--- config.mk ---
export PLATFORM = ihp-sg13g2
export DESIGN_NAME = ifft_tf_mult_flat
export DESIGN_NICKNAME = d
export VERILOG_FILES = /design/src/rtl/ifft_tf_mult_if.sv /design/src/rtl/ifft_tf_mult.sv /design/src/flat_wrapper.sv
export SDC_FILE = /design/constraint.sdc
export NUM_CORES = 2
export LEC_CHECK = 0
export ABC_AREA = 1
export BUFFER_PORTS_ARGS = -buffer_cell sg13g2_buf_4
export CORE_UTILIZATION = 60
export DETAILED_ROUTE_END_ITERATION = 10
export PLACE_DENSITY_LB_ADDON = 0.15
export SETUP_SLACK_MARGIN = 0.2
export SLEW_MARGIN = 20
export SYNTH_ARGS = -nofsm -noshare
export SYNTH_HDL_FRONTEND = slang
export SYNTH_SLANG_ARGS = --single-unit
--- constraint.sdc ---
create_clock -name clk -period 14.22 [get_ports clk]
set_input_delay 1.422 -clock clk [delete_from_list [all_inputs] [get_ports clk]]
set_output_delay 1.422 -clock clk [all_outputs]
set_load 0.01 [all_outputs]
--- src/rtl/ifft_tf_mult_if.sv ---
// Stream and twiddle-ROM signals of the IFFT twiddle multiplier.
// The slave side is the multiplier; the master side is its environment (upstream stage, ROM, downstream stage).
interface ifft_tf_mult_if #(
  parameter int DW = 16,
  parameter int TW = 12
);
  logic                 in_valid;
  logic                 in_sop;
  logic                 in_tw_en;
  logic signed [DW-1:0] in_real;
  logic signed [DW-1:0] in_imag;
  logic [2:0]           tf_addr;
  logic signed [TW-1:0] tf_real;
  logic signed [TW-1:0] tf_imag;
  logic                 out_valid;
  logic                 out_sop;
  logic signed [DW-1:0] out_real;
  logic signed [DW-1:0] out_imag;
  logic                 ovf;

  modport master (
    output in_valid, in_sop, in_tw_en, in_real, in_imag, tf_real, tf_imag,
    input  tf_addr, out_valid, out_sop, out_real, out_imag, ovf
  );

  modport slave (
    input  in_valid, in_sop, in_tw_en, in_real, in_imag, tf_real, tf_imag,
    output tf_addr, out_valid, out_sop, out_real, out_imag, ovf
  );
endinterface

--- src/rtl/ifft_tf_mult.sv ---
// Streaming complex multiply by the W32^(2k) twiddle addressed from an internal sample counter.
// Pipeline: operand regs -> product regs -> sum regs -> rounded/saturated output regs.
module ifft_tf_mult #(
  parameter int DW   = 16,
  parameter int TW   = 12,
  parameter bit CONJ = 1'b1
) (
  input logic          clk,
  input logic          rst,
  ifft_tf_mult_if.slave bus
);
  localparam int PW = DW + TW;
  localparam int SW = PW + 1;
  localparam logic signed [TW-1:0] ONE  = TW'(1024);
  localparam logic signed [SW-1:0] HALF = SW'(512);
  localparam logic signed [SW-1:0] MAXV = SW'((1 << (DW - 1)) - 1);
  localparam logic signed [SW-1:0] MINV = ~MAXV;

  logic [2:0]           cnt_q, cnt_d;
  logic                 s1_valid_q, s1_valid_d, s1_sop_q, s1_sop_d;
  logic signed [DW-1:0] s1_a_q, s1_a_d, s1_b_q, s1_b_d;
  logic signed [TW-1:0] s1_c_q, s1_c_d, s1_d_q, s1_d_d;
  logic                 s2_valid_q, s2_valid_d, s2_sop_q, s2_sop_d;
  logic signed [PW-1:0] s2_ac_q, s2_ac_d, s2_bd_q, s2_bd_d;
  logic signed [PW-1:0] s2_ad_q, s2_ad_d, s2_bc_q, s2_bc_d;
  logic                 s3_valid_q, s3_valid_d, s3_sop_q, s3_sop_d;
  logic signed [SW-1:0] s3_re_q, s3_re_d, s3_im_q, s3_im_d;
  logic                 out_valid_q, out_valid_d, out_sop_q, out_sop_d;
  logic signed [DW-1:0] out_real_q, out_real_d, out_imag_q, out_imag_d;
  logic                 ovf_q, ovf_d;

  logic [2:0]           eff_addr;
  logic                 use_unity;
  logic signed [SW-1:0] re_rnd, im_rnd;
  logic                 re_sat, im_sat;

  always_comb begin
    // A frame start always restarts at address 0, whose twiddle is exactly W^0.
    eff_addr  = bus.in_sop ? 3'd0 : cnt_q;
    use_unity = !bus.in_tw_en || bus.in_sop;
    cnt_d     = cnt_q;
    if (bus.in_valid) begin
      if (bus.in_tw_en)
        cnt_d = eff_addr + 3'd1;
      else if (bus.in_sop)
        cnt_d = 3'd0;
    end

    s1_valid_d = bus.in_valid;
    s1_sop_d   = bus.in_valid && bus.in_sop;
    s1_a_d     = bus.in_real;
    s1_b_d     = bus.in_imag;
    s1_c_d     = use_unity ? ONE : bus.tf_real;
    s1_d_d     = use_unity ? '0 : (CONJ ? -bus.tf_imag : bus.tf_imag);

    s2_valid_d = s1_valid_q;
    s2_sop_d   = s1_sop_q;
    s2_ac_d    = PW'(s1_a_q) * PW'(s1_c_q);
    s2_bd_d    = PW'(s1_b_q) * PW'(s1_d_q);
    s2_ad_d    = PW'(s1_a_q) * PW'(s1_d_q);
    s2_bc_d    = PW'(s1_b_q) * PW'(s1_c_q);

    s3_valid_d = s2_valid_q;
    s3_sop_d   = s2_sop_q;
    s3_re_d    = SW'(s2_ac_q) - SW'(s2_bd_q);
    s3_im_d    = SW'(s2_ad_q) + SW'(s2_bc_q);

    // Round half up, then clamp into the output range.
    re_rnd = (s3_re_q + HALF) >>> 10;
    im_rnd = (s3_im_q + HALF) >>> 10;
    re_sat = (re_rnd > MAXV) || (re_rnd < MINV);
    im_sat = (im_rnd > MAXV) || (im_rnd < MINV);

    out_valid_d = s3_valid_q;
    out_sop_d   = s3_sop_q;
    out_real_d  = out_real_q;
    out_imag_d  = out_imag_q;
    ovf_d       = ovf_q;
    if (s3_valid_q) begin
      out_real_d = (re_rnd > MAXV) ? DW'(MAXV) : ((re_rnd < MINV) ? DW'(MINV) : re_rnd[DW-1:0]);
      out_imag_d = (im_rnd > MAXV) ? DW'(MAXV) : ((im_rnd < MINV) ? DW'(MINV) : im_rnd[DW-1:0]);
      if (re_sat || im_sat)
        ovf_d = 1'b1;
      else if (s3_sop_q)
        ovf_d = 1'b0;
    end
  end

  always_ff @(posedge clk or posedge rst) begin
    if (rst) begin
      cnt_q       <= '0;
      s1_valid_q  <= 1'b0;
      s1_sop_q    <= 1'b0;
      s1_a_q      <= '0;
      s1_b_q      <= '0;
      s1_c_q      <= '0;
      s1_d_q      <= '0;
      s2_valid_q  <= 1'b0;
      s2_sop_q    <= 1'b0;
      s2_ac_q     <= '0;
      s2_bd_q     <= '0;
      s2_ad_q     <= '0;
      s2_bc_q     <= '0;
      s3_valid_q  <= 1'b0;
      s3_sop_q    <= 1'b0;
      s3_re_q     <= '0;
      s3_im_q     <= '0;
      out_valid_q <= 1'b0;
      out_sop_q   <= 1'b0;
      out_real_q  <= '0;
      out_imag_q  <= '0;
      ovf_q       <= 1'b0;
    end else begin
      cnt_q       <= cnt_d;
      s1_valid_q  <= s1_valid_d;
      s1_sop_q    <= s1_sop_d;
      s1_a_q      <= s1_a_d;
      s1_b_q      <= s1_b_d;
      s1_c_q      <= s1_c_d;
      s1_d_q      <= s1_d_d;
      s2_valid_q  <= s2_valid_d;
      s2_sop_q    <= s2_sop_d;
      s2_ac_q     <= s2_ac_d;
      s2_bd_q     <= s2_bd_d;
      s2_ad_q     <= s2_ad_d;
      s2_bc_q     <= s2_bc_d;
      s3_valid_q  <= s3_valid_d;
      s3_sop_q    <= s3_sop_d;
      s3_re_q     <= s3_re_d;
      s3_im_q     <= s3_im_d;
      out_valid_q <= out_valid_d;
      out_sop_q   <= out_sop_d;
      out_real_q  <= out_real_d;
      out_imag_q  <= out_imag_d;
      ovf_q       <= ovf_d;
    end
  end

  assign bus.tf_addr   = cnt_q;
  assign bus.out_valid = out_valid_q;
  assign bus.out_sop   = out_sop_q;
  assign bus.out_real  = out_real_q;
  assign bus.out_imag  = out_imag_q;
  assign bus.ovf       = ovf_q;
endmodule

--- src/flat_wrapper.sv ---
// flat-port wrapper written by rule: the top's interface ports become plain ports
module ifft_tf_mult_flat 
#(
  parameter int DW   = 16,
  parameter int TW   = 12,
  parameter bit CONJ = 1'b1
)
  (clk, rst, bus_in_valid, bus_in_sop, bus_in_tw_en, bus_in_real, bus_in_imag, bus_tf_real, bus_tf_imag, bus_tf_addr, bus_out_valid, bus_out_sop, bus_out_real, bus_out_imag, bus_ovf);
  ifft_tf_mult_if #(.DW(DW), .TW(TW)) bus_i ();
  input logic clk;
  input logic rst;
  input wire logic [$bits(bus_i.in_valid)-1:0] bus_in_valid;
  input wire logic [$bits(bus_i.in_sop)-1:0] bus_in_sop;
  input wire logic [$bits(bus_i.in_tw_en)-1:0] bus_in_tw_en;
  input wire logic [$bits(bus_i.in_real)-1:0] bus_in_real;
  input wire logic [$bits(bus_i.in_imag)-1:0] bus_in_imag;
  input wire logic [$bits(bus_i.tf_real)-1:0] bus_tf_real;
  input wire logic [$bits(bus_i.tf_imag)-1:0] bus_tf_imag;
  output wire logic [$bits(bus_i.tf_addr)-1:0] bus_tf_addr;
  output wire logic [$bits(bus_i.out_valid)-1:0] bus_out_valid;
  output wire logic [$bits(bus_i.out_sop)-1:0] bus_out_sop;
  output wire logic [$bits(bus_i.out_real)-1:0] bus_out_real;
  output wire logic [$bits(bus_i.out_imag)-1:0] bus_out_imag;
  output wire logic [$bits(bus_i.ovf)-1:0] bus_ovf;
  assign bus_i.in_valid = bus_in_valid;
  assign bus_i.in_sop = bus_in_sop;
  assign bus_i.in_tw_en = bus_in_tw_en;
  assign bus_i.in_real = bus_in_real;
  assign bus_i.in_imag = bus_in_imag;
  assign bus_i.tf_real = bus_tf_real;
  assign bus_i.tf_imag = bus_tf_imag;
  assign bus_tf_addr = bus_i.tf_addr;
  assign bus_out_valid = bus_i.out_valid;
  assign bus_out_sop = bus_i.out_sop;
  assign bus_out_real = bus_i.out_real;
  assign bus_out_imag = bus_i.out_imag;
  assign bus_ovf = bus_i.ovf;
  ifft_tf_mult #(.DW(DW), .TW(TW), .CONJ(CONJ)) u_core (.clk(clk), .rst(rst), .bus(bus_i));
endmodule
--- ihp-sg13g2_excerpts/config.mk ---
# From ihp-sg13g2/config.mk (excerpt)
# A value set with ?= is a default, which the design's own settings replace.
export DONT_USE_CELLS += \
sg13g2_lgcp_1 \
sg13g2_sighold \
sg13g2_slgcp_1 \
sg13g2_dfrbp_2
export IO_PLACER_V ?= Metal2
export IO_PLACER_H ?= Metal3
export CORE_MARGIN ?= 17.5
export PLACE_DENSITY ?= 0.65
export MIN_ROUTING_LAYER    ?= Metal2
export MAX_ROUTING_LAYER    ?= Metal5
--- ihp-sg13g2_excerpts/tech.lef ---
# From ihp-sg13g2/lef/sg13g2_tech.lef (excerpt)
LAYER Metal1
  TYPE ROUTING ;
  DIRECTION HORIZONTAL ;
  PITCH 0.42 ;
  WIDTH 0.16 ;
END Metal1
LAYER Metal2
  TYPE ROUTING ;
  DIRECTION VERTICAL ;
  PITCH 0.48 ;
  WIDTH 0.20 ;
END Metal2
LAYER Metal3
  TYPE ROUTING ;
  DIRECTION HORIZONTAL ;
  PITCH 0.42 ;
  WIDTH 0.20 ;
END Metal3
LAYER Metal4
  TYPE ROUTING ;
  DIRECTION VERTICAL ;
  PITCH 0.48 ;
  WIDTH 0.20 ;
END Metal4
LAYER Metal5
  TYPE ROUTING ;
  DIRECTION HORIZONTAL ;
  PITCH 0.42 ;
  WIDTH 0.20 ;
END Metal5
# From ihp-sg13g2/lef/sg13g2_stdcell.lef (excerpt)
SITE CoreSite
  CLASS CORE ;
  SIZE 0.48 BY 3.78 ;
END CoreSite
--- ihp-sg13g2_excerpts/setRC.tcl ---
# From ihp-sg13g2/setRC.tcl (excerpt)
# Resistance in kohm and capacitance in pF, per um of wire. Final timing uses extracted values instead.
set_layer_rc -layer Metal2 -resistance 2.53519E-03 -capacitance 1.69121E-04
set_layer_rc -layer Metal3 -resistance 1.54329E-03 -capacitance 1.82832E-04
set_layer_rc -layer Metal4 -resistance 6.31424E-04 -capacitance 1.66454E-04
set_layer_rc -layer Metal5 -resistance 6.84051E-04 -capacitance 8.57431E-05
set_wire_rc -signal -resistance 2.07259E-03 -capacitance 1.73072E-04
set_wire_rc -clock -resistance 2.48603E-03 -capacitance 1.44812E-04
--- ihp-sg13g2_excerpts/cells.lib ---
/* Parts of the Liberty data used for synthesis and timing (excerpt, values as in the source).
   Cells: for some kinds of gate, the type with the most instances after synthesis. Some cells of
   the worst setup path after layout are included. Some of that path's arcs have their delay table,
   with only the index points near the path's slews and loads. Of an arc's conditions, only those
   that set its delay on the path are kept. Everything else is left out. */
/* ihp-sg13g2/lib/sg13g2_stdcell_typ_1p20V_25C.lib */
library (sg13g2_stdcell_typ_1p20V_25C) {
  delay_model : table_lookup;
  capacitive_load_unit (1,pf);
  leakage_power_unit : "1pW";
  time_unit : "1ns";
  voltage_unit : "1V";
  nom_temperature : 25;
  nom_voltage : 1.2;
  operating_conditions (sg13g2_stdcell_typ_1p20V_25C) {
    process : 1;
    temperature : 25;
    voltage : 1.2;
  }
  lu_table_template (TIMING_DELAY_7x7ds1) {
    variable_1 : input_net_transition;
    variable_2 : total_output_net_capacitance;
  }
  cell (sg13g2_a21oi_1) {
    area : 9.072;
    pin (Y) {
      direction : "output";
      function : "!((A1*A2)+B1)";
      timing () {
        related_pin : "A1";
        timing_sense : negative_unate;
        timing_type : combinational;
        cell_fall (TIMING_DELAY_7x7ds1) {
          index_1 ("0.0966, 0.174, 0.3294");
          index_2 ("0.001, 0.0234, 0.039");
          values ( \
            "0.0686326, 0.176287, 0.240891", \
            "0.0868663, 0.213236, 0.281434", \
            "0.112125, 0.271752, 0.351187" \
          );
        }
      }
    }
    pin (A1) {
      direction : "input";
      capacitance : 0.00301392;
    }
    pin (A2) {
      direction : "input";
      capacitance : 0.00304949;
    }
    pin (B1) {
      direction : "input";
      capacitance : 0.00287829;
    }
  }
  cell (sg13g2_dfrbpq_1) {
    area : 48.9888;
    pin (Q) {
      direction : "output";
      function : "IQ";
      timing () {
        related_pin : "CLK";
        timing_sense : non_unate;
        timing_type : rising_edge;
        cell_rise (TIMING_DELAY_7x7ds1) {
          index_1 ("0.0186, 0.0966");
          index_2 ("0.039, 0.0648");
          values ( \
            "0.264872, 0.336742", \
            "0.303134, 0.374646" \
          );
        }
      }
    }
    pin (CLK) {
      direction : "input";
      capacitance : 0.00276968;
    }
    pin (D) {
      direction : "input";
      capacitance : 0.00141962;
    }
    pin (RESET_B) {
      direction : "input";
      capacitance : 0.00508666;
    }
    ff (IQ,IQN) {
      clear : "RESET_B'";
      clocked_on : "CLK";
      next_state : "D";
    }
  }
  cell (sg13g2_inv_1) {
    area : 5.4432;
    cell_leakage_power : 63.0032;
    pin (Y) {
      direction : "output";
      function : "!(A)";
    }
    pin (A) {
      direction : "input";
      capacitance : 0.00286745;
    }
  }
  cell (sg13g2_nand2_1) {
    area : 7.2576;
    cell_leakage_power : 81.2456;
    pin (Y) {
      direction : "output";
      function : "!(A*B)";
    }
    pin (A) {
      direction : "input";
      capacitance : 0.00288593;
    }
    pin (B) {
      direction : "input";
      capacitance : 0.00297812;
    }
  }
  cell (sg13g2_nand2_2) {
    area : 10.8864;
    pin (Y) {
      direction : "output";
      function : "!(A*B)";
      timing () {
        related_pin : "A";
        timing_sense : negative_unate;
        timing_type : combinational;
        cell_fall (TIMING_DELAY_7x7ds1) {
          index_1 ("0.0186, 0.0966, 0.174, 0.3294");
          index_2 ("0.001, 0.0468");
          values ( \
            "0.027759, 0.128487", \
            "0.0486642, 0.169885", \
            "0.0604594, 0.205843", \
            "0.0763355, 0.262417" \
          );
        }
      }
    }
    pin (A) {
      direction : "input";
      capacitance : 0.00559162;
    }
    pin (B) {
      direction : "input";
      capacitance : 0.00571313;
    }
  }
  cell (sg13g2_nor2_1) {
    area : 7.2576;
    cell_leakage_power : 82.9235;
    pin (Y) {
      direction : "output";
      function : "!(A+B)";
    }
    pin (A) {
      direction : "input";
      capacitance : 0.00304068;
    }
    pin (B) {
      direction : "input";
      capacitance : 0.00291906;
    }
  }
  cell (sg13g2_xnor2_1) {
    area : 14.5152;
    cell_leakage_power : 194.767;
    pin (Y) {
      direction : "output";
      function : "!(A^B)";
      timing () {
        related_pin : "B";
        timing_sense : positive_unate;
        timing_type : combinational;
        when : "A";
        cell_rise (TIMING_DELAY_7x7ds1) {
          index_1 ("0.0186, 0.0966, 0.174, 0.3294");
          index_2 ("0.001, 0.0234");
          values ( \
            "0.0680719, 0.134896", \
            "0.100331, 0.168662", \
            "0.121679, 0.190904", \
            "0.151833, 0.223555" \
          );
        }
      }
      timing () {
        related_pin : "B";
        timing_sense : non_unate;
        timing_type : combinational;
        cell_rise (TIMING_DELAY_7x7ds1) {
          index_1 ("0.0186, 0.0966, 0.174, 0.3294, 0.6408");
          index_2 ("0.001, 0.0234, 0.039");
          values ( \
            "0.04714, 0.18021, 0.270233", \
            "0.0754391, 0.216223, 0.306536", \
            "0.0931871, 0.250497, 0.341779", \
            "0.117208, 0.310498, 0.410206", \
            "0.149833, 0.402467, 0.524303" \
          );
        }
      }
    }
    pin (A) {
      direction : "input";
      capacitance : 0.00562179;
    }
    pin (B) {
      direction : "input";
      capacitance : 0.00508831;
    }
  }
}
---- Word level (Yosys, flattened, before mapping) ----
Cells that the tools add are included.
Widths: inputs -> output; s select.
word-level totals
  memory bits (writable) .................. 0
  register bits ........................... 270
  word-level logic and storage cells ...... 54
  bits in latches ......................... 0
  bits in read-only memories .............. 0
  memories kept ........................... 0
cells by class
  equality and inequality tests ........... 0
  shifts and indexed selects .............. 0
  multiply operators ...................... 4
  multiplexer cells ....................... 10
  bitwise operators ....................... 0
  reduce and logical (&&, ||, !) cells .... 8
  add/sub/neg operators ................... 6
  order comparisons ....................... 4
  divide/modulo/power cells ............... 0
operators with widths
  operator                number
  $mul 16x12->28          4
  $mux 16                 4
  $add 29x11->29 const B  2
  $gt 19x16->1 const B    2
  $lt 19x16->1 const B    2
  $add 28x28->29          1
  $sub 28x28->29          1
  $mux 12                 2
  $neg 12->12             1
  $mux 3                  2
  $logic_or 1x1->1        4
  $add 3x1->3 const B     1
  $mux 1                  2
  $reduce_and 2->1        1
  $reduce_bool 2->1       1
  $logic_and 1x1->1       1
  $logic_not 1->1         1

---- Longest topological paths before layout ----
  word-level depth ........................ 6
  gate-level depth with buffers ........... 44

---- Worst setup path after synthesis ----
No wires, ideal clock.
  path kind ............................... flip-flop to flip-flop
  start ................................... register u_core.s1_a_q[3]
  end ..................................... register u_core.s2_ac_q[27]
  buffers on the path ..................... 4
  library setup time ...................... 0.118 ns
  path slack .............................. 11.106 ns
  cell stages (with the launch flop) ...... 35
  data arrival time ....................... 2.996 ns
  cell sequence ........................... dfrbpq_1 > buf_16 > buf_16 > buf_8 > nand2_1 > xnor2_1 > a21oi_1 > xnor2_1 > xor2_1 > xor2_1 > xor2_1 > xor2_1 > xor2_1 > xor2_1 > a21o_1 > or2_1 > buf_4 > nand2_1 > nor2_1 > nand3_1 > nand2_2 > nand2_2 > nand2_1 > nand3_1 > nand2_2 > nand2_2 > nand2_1 > nand3_1 > nand2_2 > nand2_2 > nand2_2 > nand2_2 > nand2_2 > nand2_2 > nand2_1
on the way
  word-level cells in the longest chain between the ends .. 1
ends and longest elaborated chain
  what                          RTL line             text
  from (decl)                   ifft_tf_mult.sv:21   logic signed [DW-1:0] s1_a_q, s1_a_d, s1_b_q, s1_b_d;
  from (signal assigned)        ifft_tf_mult.sv:94   s1_a_q <= '0;
  from (signal assigned)        ifft_tf_mult.sv:117  s1_a_q <= s1_a_d;
  $mul 16x12->28                ifft_tf_mult.sv:58   s2_ac_d = PW'(s1_a_q) * PW'(s1_c_q);
  named net u_core.s2_ac_d[27]  ifft_tf_mult.sv:24   logic signed [PW-1:0] s2_ac_q, s2_ac_d, s2_bd_q, s2_bd_d;
  to (signal assigned)          ifft_tf_mult.sv:100  s2_ac_q <= '0;
  to (signal assigned)          ifft_tf_mult.sv:123  s2_ac_q <= s2_ac_d;
  to (decl)                     ifft_tf_mult.sv:24
The timed path passes the listed nets, and every way through them passes these cells.
A chain may end at the register's enable or synchronous reset.

---- Worst setup path after layout ----
  start ................................... register u_core.s1_b_q[3]
  end ..................................... register u_core.s2_bd_q[23]
on the way
  word-level cells in the longest chain between the ends .. 1
ends and longest elaborated chain
  what                          RTL line             text
  from (decl)                   ifft_tf_mult.sv:21
  from (signal assigned)        ifft_tf_mult.sv:95   s1_b_q <= '0;
  from (signal assigned)        ifft_tf_mult.sv:118  s1_b_q <= s1_b_d;
  $mul 16x12->28                ifft_tf_mult.sv:59   s2_bd_d = PW'(s1_b_q) * PW'(s1_d_q);
  named net u_core.s2_bd_d[23]  ifft_tf_mult.sv:24
  to (signal assigned)          ifft_tf_mult.sv:101  s2_bd_q <= '0;
  to (signal assigned)          ifft_tf_mult.sv:124  s2_bd_q <= s2_bd_d;
  to (decl)                     ifft_tf_mult.sv:24
The timed path passes the listed nets, and every way through them passes these cells.

---- Cells and area after synthesis, for the excerpt's cell types ----
cells by type
  cell type                      number  area (sq um)
  nand2_1                        1,212   8,796.2
  xnor2_1                        839     12,178.3
  inv_1                          652     3,549.0
  nor2_1                         508     3,686.9
  a21oi_1                        379     3,438.3
  dfrbpq_1                       252     12,345.2
  nand2_2                        137     1,491.4
  types not in the excerpt (25)  2,359   28,056.4
  all cells                      6,338   73,541.6

---- Cell delays on the worst setup path of the routed design ----
With extracted wires. A load is pins plus wire; the timer also models wire resistance, so a delay can differ from the table's value at that load.
launch
  path kind ............................... flip-flop to flip-flop
  clock arrival at the launching flip-flop .. 0.2702 ns
arcs
  cell type       pins    edge in and out  wire delay to the input (ns)  input slew (ns)  fanout  output load (pF)  cell delay (ns)
  dfrbpq_1        CLK->Q  rise->rise       0.0000                        0.0255           7       0.0448            0.2838
  buf_1           A->X    rise->rise       0.0010                        0.1866           6       0.0296            0.1904
  buf_1           A->X    rise->rise       0.0005                        0.1272           8       0.0485            0.2269
  nand2_1         B->Y    rise->fall       0.0002                        0.2022           1       0.0061            0.1063
  xnor2_1         B->Y    fall->rise       0.0000                        0.0929           2       0.0095            0.1274
  xnor2_1         B->Y    rise->rise       0.0001                        0.1121           2       0.0116            0.1469
  xnor2_1         B->Y    rise->rise       0.0002                        0.1302           3       0.0191            0.2027
  xnor2_1         B->Y    rise->rise       0.0002                        0.1908           1       0.0067            0.1427
  nand2_2         A->Y    rise->fall       0.0001                        0.1080           4       0.0188            0.0989
  nand3_1         A->Y    fall->rise       0.0002                        0.0827           3       0.0123            0.0851
  nand2_1         B->Y    rise->fall       0.0001                        0.1016           2       0.0117            0.1115
  nand2_2         A->Y    fall->rise       0.0001                        0.0830           2       0.0092            0.0512
  (+11 left out)  -       -                -                             -                -       -                 -
  nand2_2         A->Y    rise->fall       0.0001                        0.0452           1       0.0044            0.0430
  a22oi_1         B2->Y   fall->rise       0.0000                        0.0433           2       0.0125            0.1270
  a21oi_1         A1->Y   rise->fall       0.0001                        0.1390           1       0.0056            0.1026
  nand2b_2        A_N->Y  fall->fall       0.0001                        0.0703           2       0.0129            0.1365
  o21ai_1         A2->Y   fall->rise       0.0002                        0.0553           2       0.0156            0.1774
  nand2b_2        B->Y    rise->fall       0.0002                        0.1851           1       0.0053            0.0753
  nand3_1         A->Y    fall->rise       0.0000                        0.0549           2       0.0129            0.0751
  nand3_1         A->Y    rise->fall       0.0002                        0.0794           2       0.0070            0.1030
  o21ai_1         A2->Y   fall->rise       0.0000                        0.0873           2       0.0110            0.1572
  nand2_1         A->Y    rise->fall       0.0001                        0.1439           1       0.0033            0.0739
  nand3_1         A->Y    fall->rise       0.0000                        0.0527           1       0.0057            0.0511
  xnor2_1         B->Y    rise->rise       0.0000                        0.0509           1       0.0021            0.0848
at the end point
  data arrival time ....................... 4.0329 ns
  required time ........................... 14.3717 ns
  path slack .............................. 10.3388 ns

==> run summary <==
The source-to-sink clock delay at the later pin of the worst-skew pair is 0.28 ns. The area added between synthesis and finish is 0.962%. Summing all flip-flop and latch instances after layout gives 12300 um^2.

The final setup violation count came out at 0. The worst-case clock buffer depth is 3. The core footprint came out at 122000 um^2. Along the worst path, the maximum fanout reaches 8.

Combinational logic burns 45.8% of the power. Summed over all nets, the switching power comes to 1.27 mW. The worst register-to-register path begins at u_core.s1_b_q[3].

The worst hold path begins at u_core.s1_valid_q. The worst setup path is launched from a register. The cell chosen for the clock root is sg13g2_buf_16.

In the final layout, the multi-input gates occupy 53100 um^2. The starting utilization of the core area is 60.5%. The detailed-route via count came out at 35900.

The die is 385 um wide. The number of maximum-capacitance constraint violations is 0. The number of vias per cell came out at 5.55. The floorplan has 92 rows. The height of the die came out at 385 um. The logic depth of the worst path, buffers included is 34. For this run, the post-layout net count is 6521. The biggest cell delay along the critical path came out at 0.28 ns.

The first-pass iteration count of the detailed router came out at 5. The net count after synthesis is 6399. The routed length per placed instance is 20.5 um. In this run the power density over the cells is 50.8 nW/um^2.

The initial antenna violation count came to 0. The final core utilization is 61.1%. The critical path is of the reg2reg type.

For this run the aggregate overflow at the end of global routing stands at 0. The post-route clock period utilization is 27.3%. The number of unique standard cell types used by synthesis came out at 32.

The number of I/O port buffers came out at 98. The minimum clock period is 3.88 ns. The number of global-route vias before repair was 33900. The internal power is 2.50 mW. At the worst endpoint, the arrival time is 4.03 ns.

The sequential area share after synthesis came out at 16.8%. For the worst setup path, the data required time is 14.37 ns. The transition time at the pin with the least slew margin came out at 0.485 ns.

On the final layout, the worst clock skew is 0.0163 ns. The number of fill cells came out at 7074. The final sum of negative setup slack is 0 ns. Routed signal wires occupy layers up through Metal5.

The library cell contributing the largest single delay on the critical path is sg13g2_dfrbpq_1. The number of buffers and inverters on the critical path came out at 4. The worst hold path terminates at u_core.s2_valid_q. Wire segments on Metal4 add up to 5.71 mm in the final route. The most frequent cell on the critical path is sg13g2_nand2_2. The number of hold buffers added after cts is 0. The path type of the worst min-delay path is reg2reg.

The post-CTS setup repair buffer count is 0. In the post-synthesis netlist, the biggest area contributors are sg13g2_dfrbpq_1, sg13g2_xnor2_1, sg13g2_xor2_1. The flow ran to the end, and the final reports show no timing, DRC or antenna violations. The commonest cells after synthesis are sg13g2_nand2_1, sg13g2_xnor2_1, sg13g2_xor2_1, sg13g2_inv_1, sg13g2_nor2_1. The max-fanout violation count is 0.

The standby leakage power is 3250 nW. The share of the synthesized area in the top cell type is 16.8%. The detail route stage leaves a number of antenna-violating nets equal to 0. The switching part of the total power is 33.7%. The most common flop cell mapped by yosys is sg13g2_dfrbpq_1. The H-tree generated during clock tree synthesis spans 3 levels. The routed length on Metal3 is 56.9 mm. The count of endpoints failing hold in the final timing report came out at 0. The CTS sink count is 252. The setup slack on the worst flop-to-flop path came out at 10.34 ns. The length in cells of the worst reg-to-reg path came out at 34. The number of synthesis warnings came out at 1. TritonCTS built the clock tree. The total routing resource utilization after global routing is 11.5%.

The post-DP HPWL is 115 mm. After clock tree synthesis, the clock-pin slew on the worst setup and hold paths is 0.03 ns. The number of stages on the worst hold path came out at 0. After detailed routing, the number of remaining DRC violations is 0. Counting flops and latches in the post-synthesis netlist gives 252. The average instance area after synthesis came out at 11.6 um^2. The peak supply drop came out at 3.79 mV. Cells with a size suffix above 1 make up 4.91% of the layout. The clock power share is 17.2%. The fraction of power consumed by sequential logic came out at 37.0%. The total die area is 148000 um^2.

The Metal2 layer wirelength in the final routing came out at 70.2 mm. The kind of end point of the critical path is a register. The netlist area before placement came out at 73500 um^2. The relative slew slack is 80.6%. In this run the critical register-to-register path is captured at u_core.s2_bd_q[23]. The well-tap cell count is 0. The upper clock frequency limit came out at 258 MHz. The DRC marker count from the first detailed-route iteration is 1735. By instance count, the leading cell after synthesis is sg13g2_nand2_1. Broken down by cell family, the worst path's largest delay share belongs to simple AND/OR/NAND/NOR gates. The library cell occupying the most area in the post-synthesis netlist is sg13g2_dfrbpq_1. The final number of max-transition violations is 0. The number of gates given a new drive strength after cts is 0.

The cell count after synthesis came out at 6338. The final wirelength is 133 mm. TritonCTS created 41 clock buffers. The maximum number of pins on one net before global-route repair came out at 9. Setup repair after global routing left no endpoint under its margin. The final weighted congestion in routability-driven placement came out at 0.492. For this design the top-level I/O count stands at 99.

The wire length of the first global-routing pass came out at 210 mm.
-- state kept, by name, summed over array words and instances, names as in the netlist, 20 cells and up --
signal          cells
u_core.s2_ac_q     28
u_core.s2_bc_q     28
u_core.s3_im_q     20
u_core.s2_ad_q     28
u_core.s3_re_q     20
u_core.s2_bd_q     28
-- cells by family after synthesis --
kind of cell	Yosys count	synth area share, %
buf+inv	942	11.1
xor+xnor	1512	29.8
simple gates	2802	30.9
mux	1	0.0247
flops	252	16.8
compound gates	829	11.4
-- routing by layer --
metal / up-vias / global-route usage [%]
Metal5: - / 0
Metal4: 2 / 0.223
Metal3: 794 / 18.4
Metal2: 15200 / 28.2
Metal1: 19900 / -
-- cell usage in the layout (no fill, tap or decap), types with 98 or more instances in the layout --
cell | Yosys | layout
sg13g2_dfrbpq_1 | 252 | 252
sg13g2_a21o_1 | 184 | 184
sg13g2_and2_1 | 184 | 184
sg13g2_inv_1 | 652 | 653
sg13g2_a21oi_1 | 379 | 379
sg13g2_nand2b_1 | 193 | 193
sg13g2_nor2_1 | 508 | 508
sg13g2_nand2_2 | 137 | 137
sg13g2_nand3_1 | 160 | 160
sg13g2_buf_4 | 50 | 98
sg13g2_nor2b_1 | 212 | 212
sg13g2_o21ai_1 | 176 | 176
sg13g2_nand2_1 | 1212 | 1212
sg13g2_buf_1 | 72 | 262
sg13g2_xor2_1 | 673 | 673
sg13g2_xnor2_1 | 839 | 839
-- cell type report --
cell class                 instances  area share [%]
multi-input combinational       5144            71.4
sequential                       252            16.6
inverter                         661            4.88
timing repair buffer             360            4.48
clock buffer                      42            2.54
antenna                            4          0.0293
clock inverter                     1         0.00733
-- power groups by stage --
stage	registers, mW	logic, mW	clock network [mW]
floorplan	1.39	1.43	0
finish	1.40	1.72	0.649
detailed placement	1.41	1.73	0
CTS	1.40	1.74	0.655
global route	1.42	1.94	0.686
global placement	1.40	1.70	0
-- worst max path at each step --
stage                      startpoint                      to  slack (ns)
global route         u_core.s1_b_q[3]      u_core.s2_bd_q[23]        9.97
floorplan                         rst  u_core.bus.out_imag[0]        8.33
finish               u_core.s1_b_q[3]      u_core.s2_bd_q[23]       10.34
detailed placement  u_core.s1_d_q[11]      u_core.s2_bd_q[27]       10.34
CTS                  u_core.s1_b_q[3]      u_core.s2_bd_q[23]       10.38
global placement    u_core.s1_c_q[11]      u_core.s2_bc_q[27]       10.43
-- metrics by stage --
stage               hold WS (ns)  instance area (um^2)  std cells  worst slack (ns)  power [mW]
floorplan                  0.184                 73500       6338              8.33        2.81
global placement           0.185                 72300       6417             10.43        3.10
detailed placement         0.191                 72300       6417             10.34        3.14
CTS                        0.200                 74200       6460             10.38        3.80
global route               0.201                 74200       6460              9.97        4.04
finish                     0.197                 74300       6464             10.34        3.77
Power figures use the tool's default switching activity.
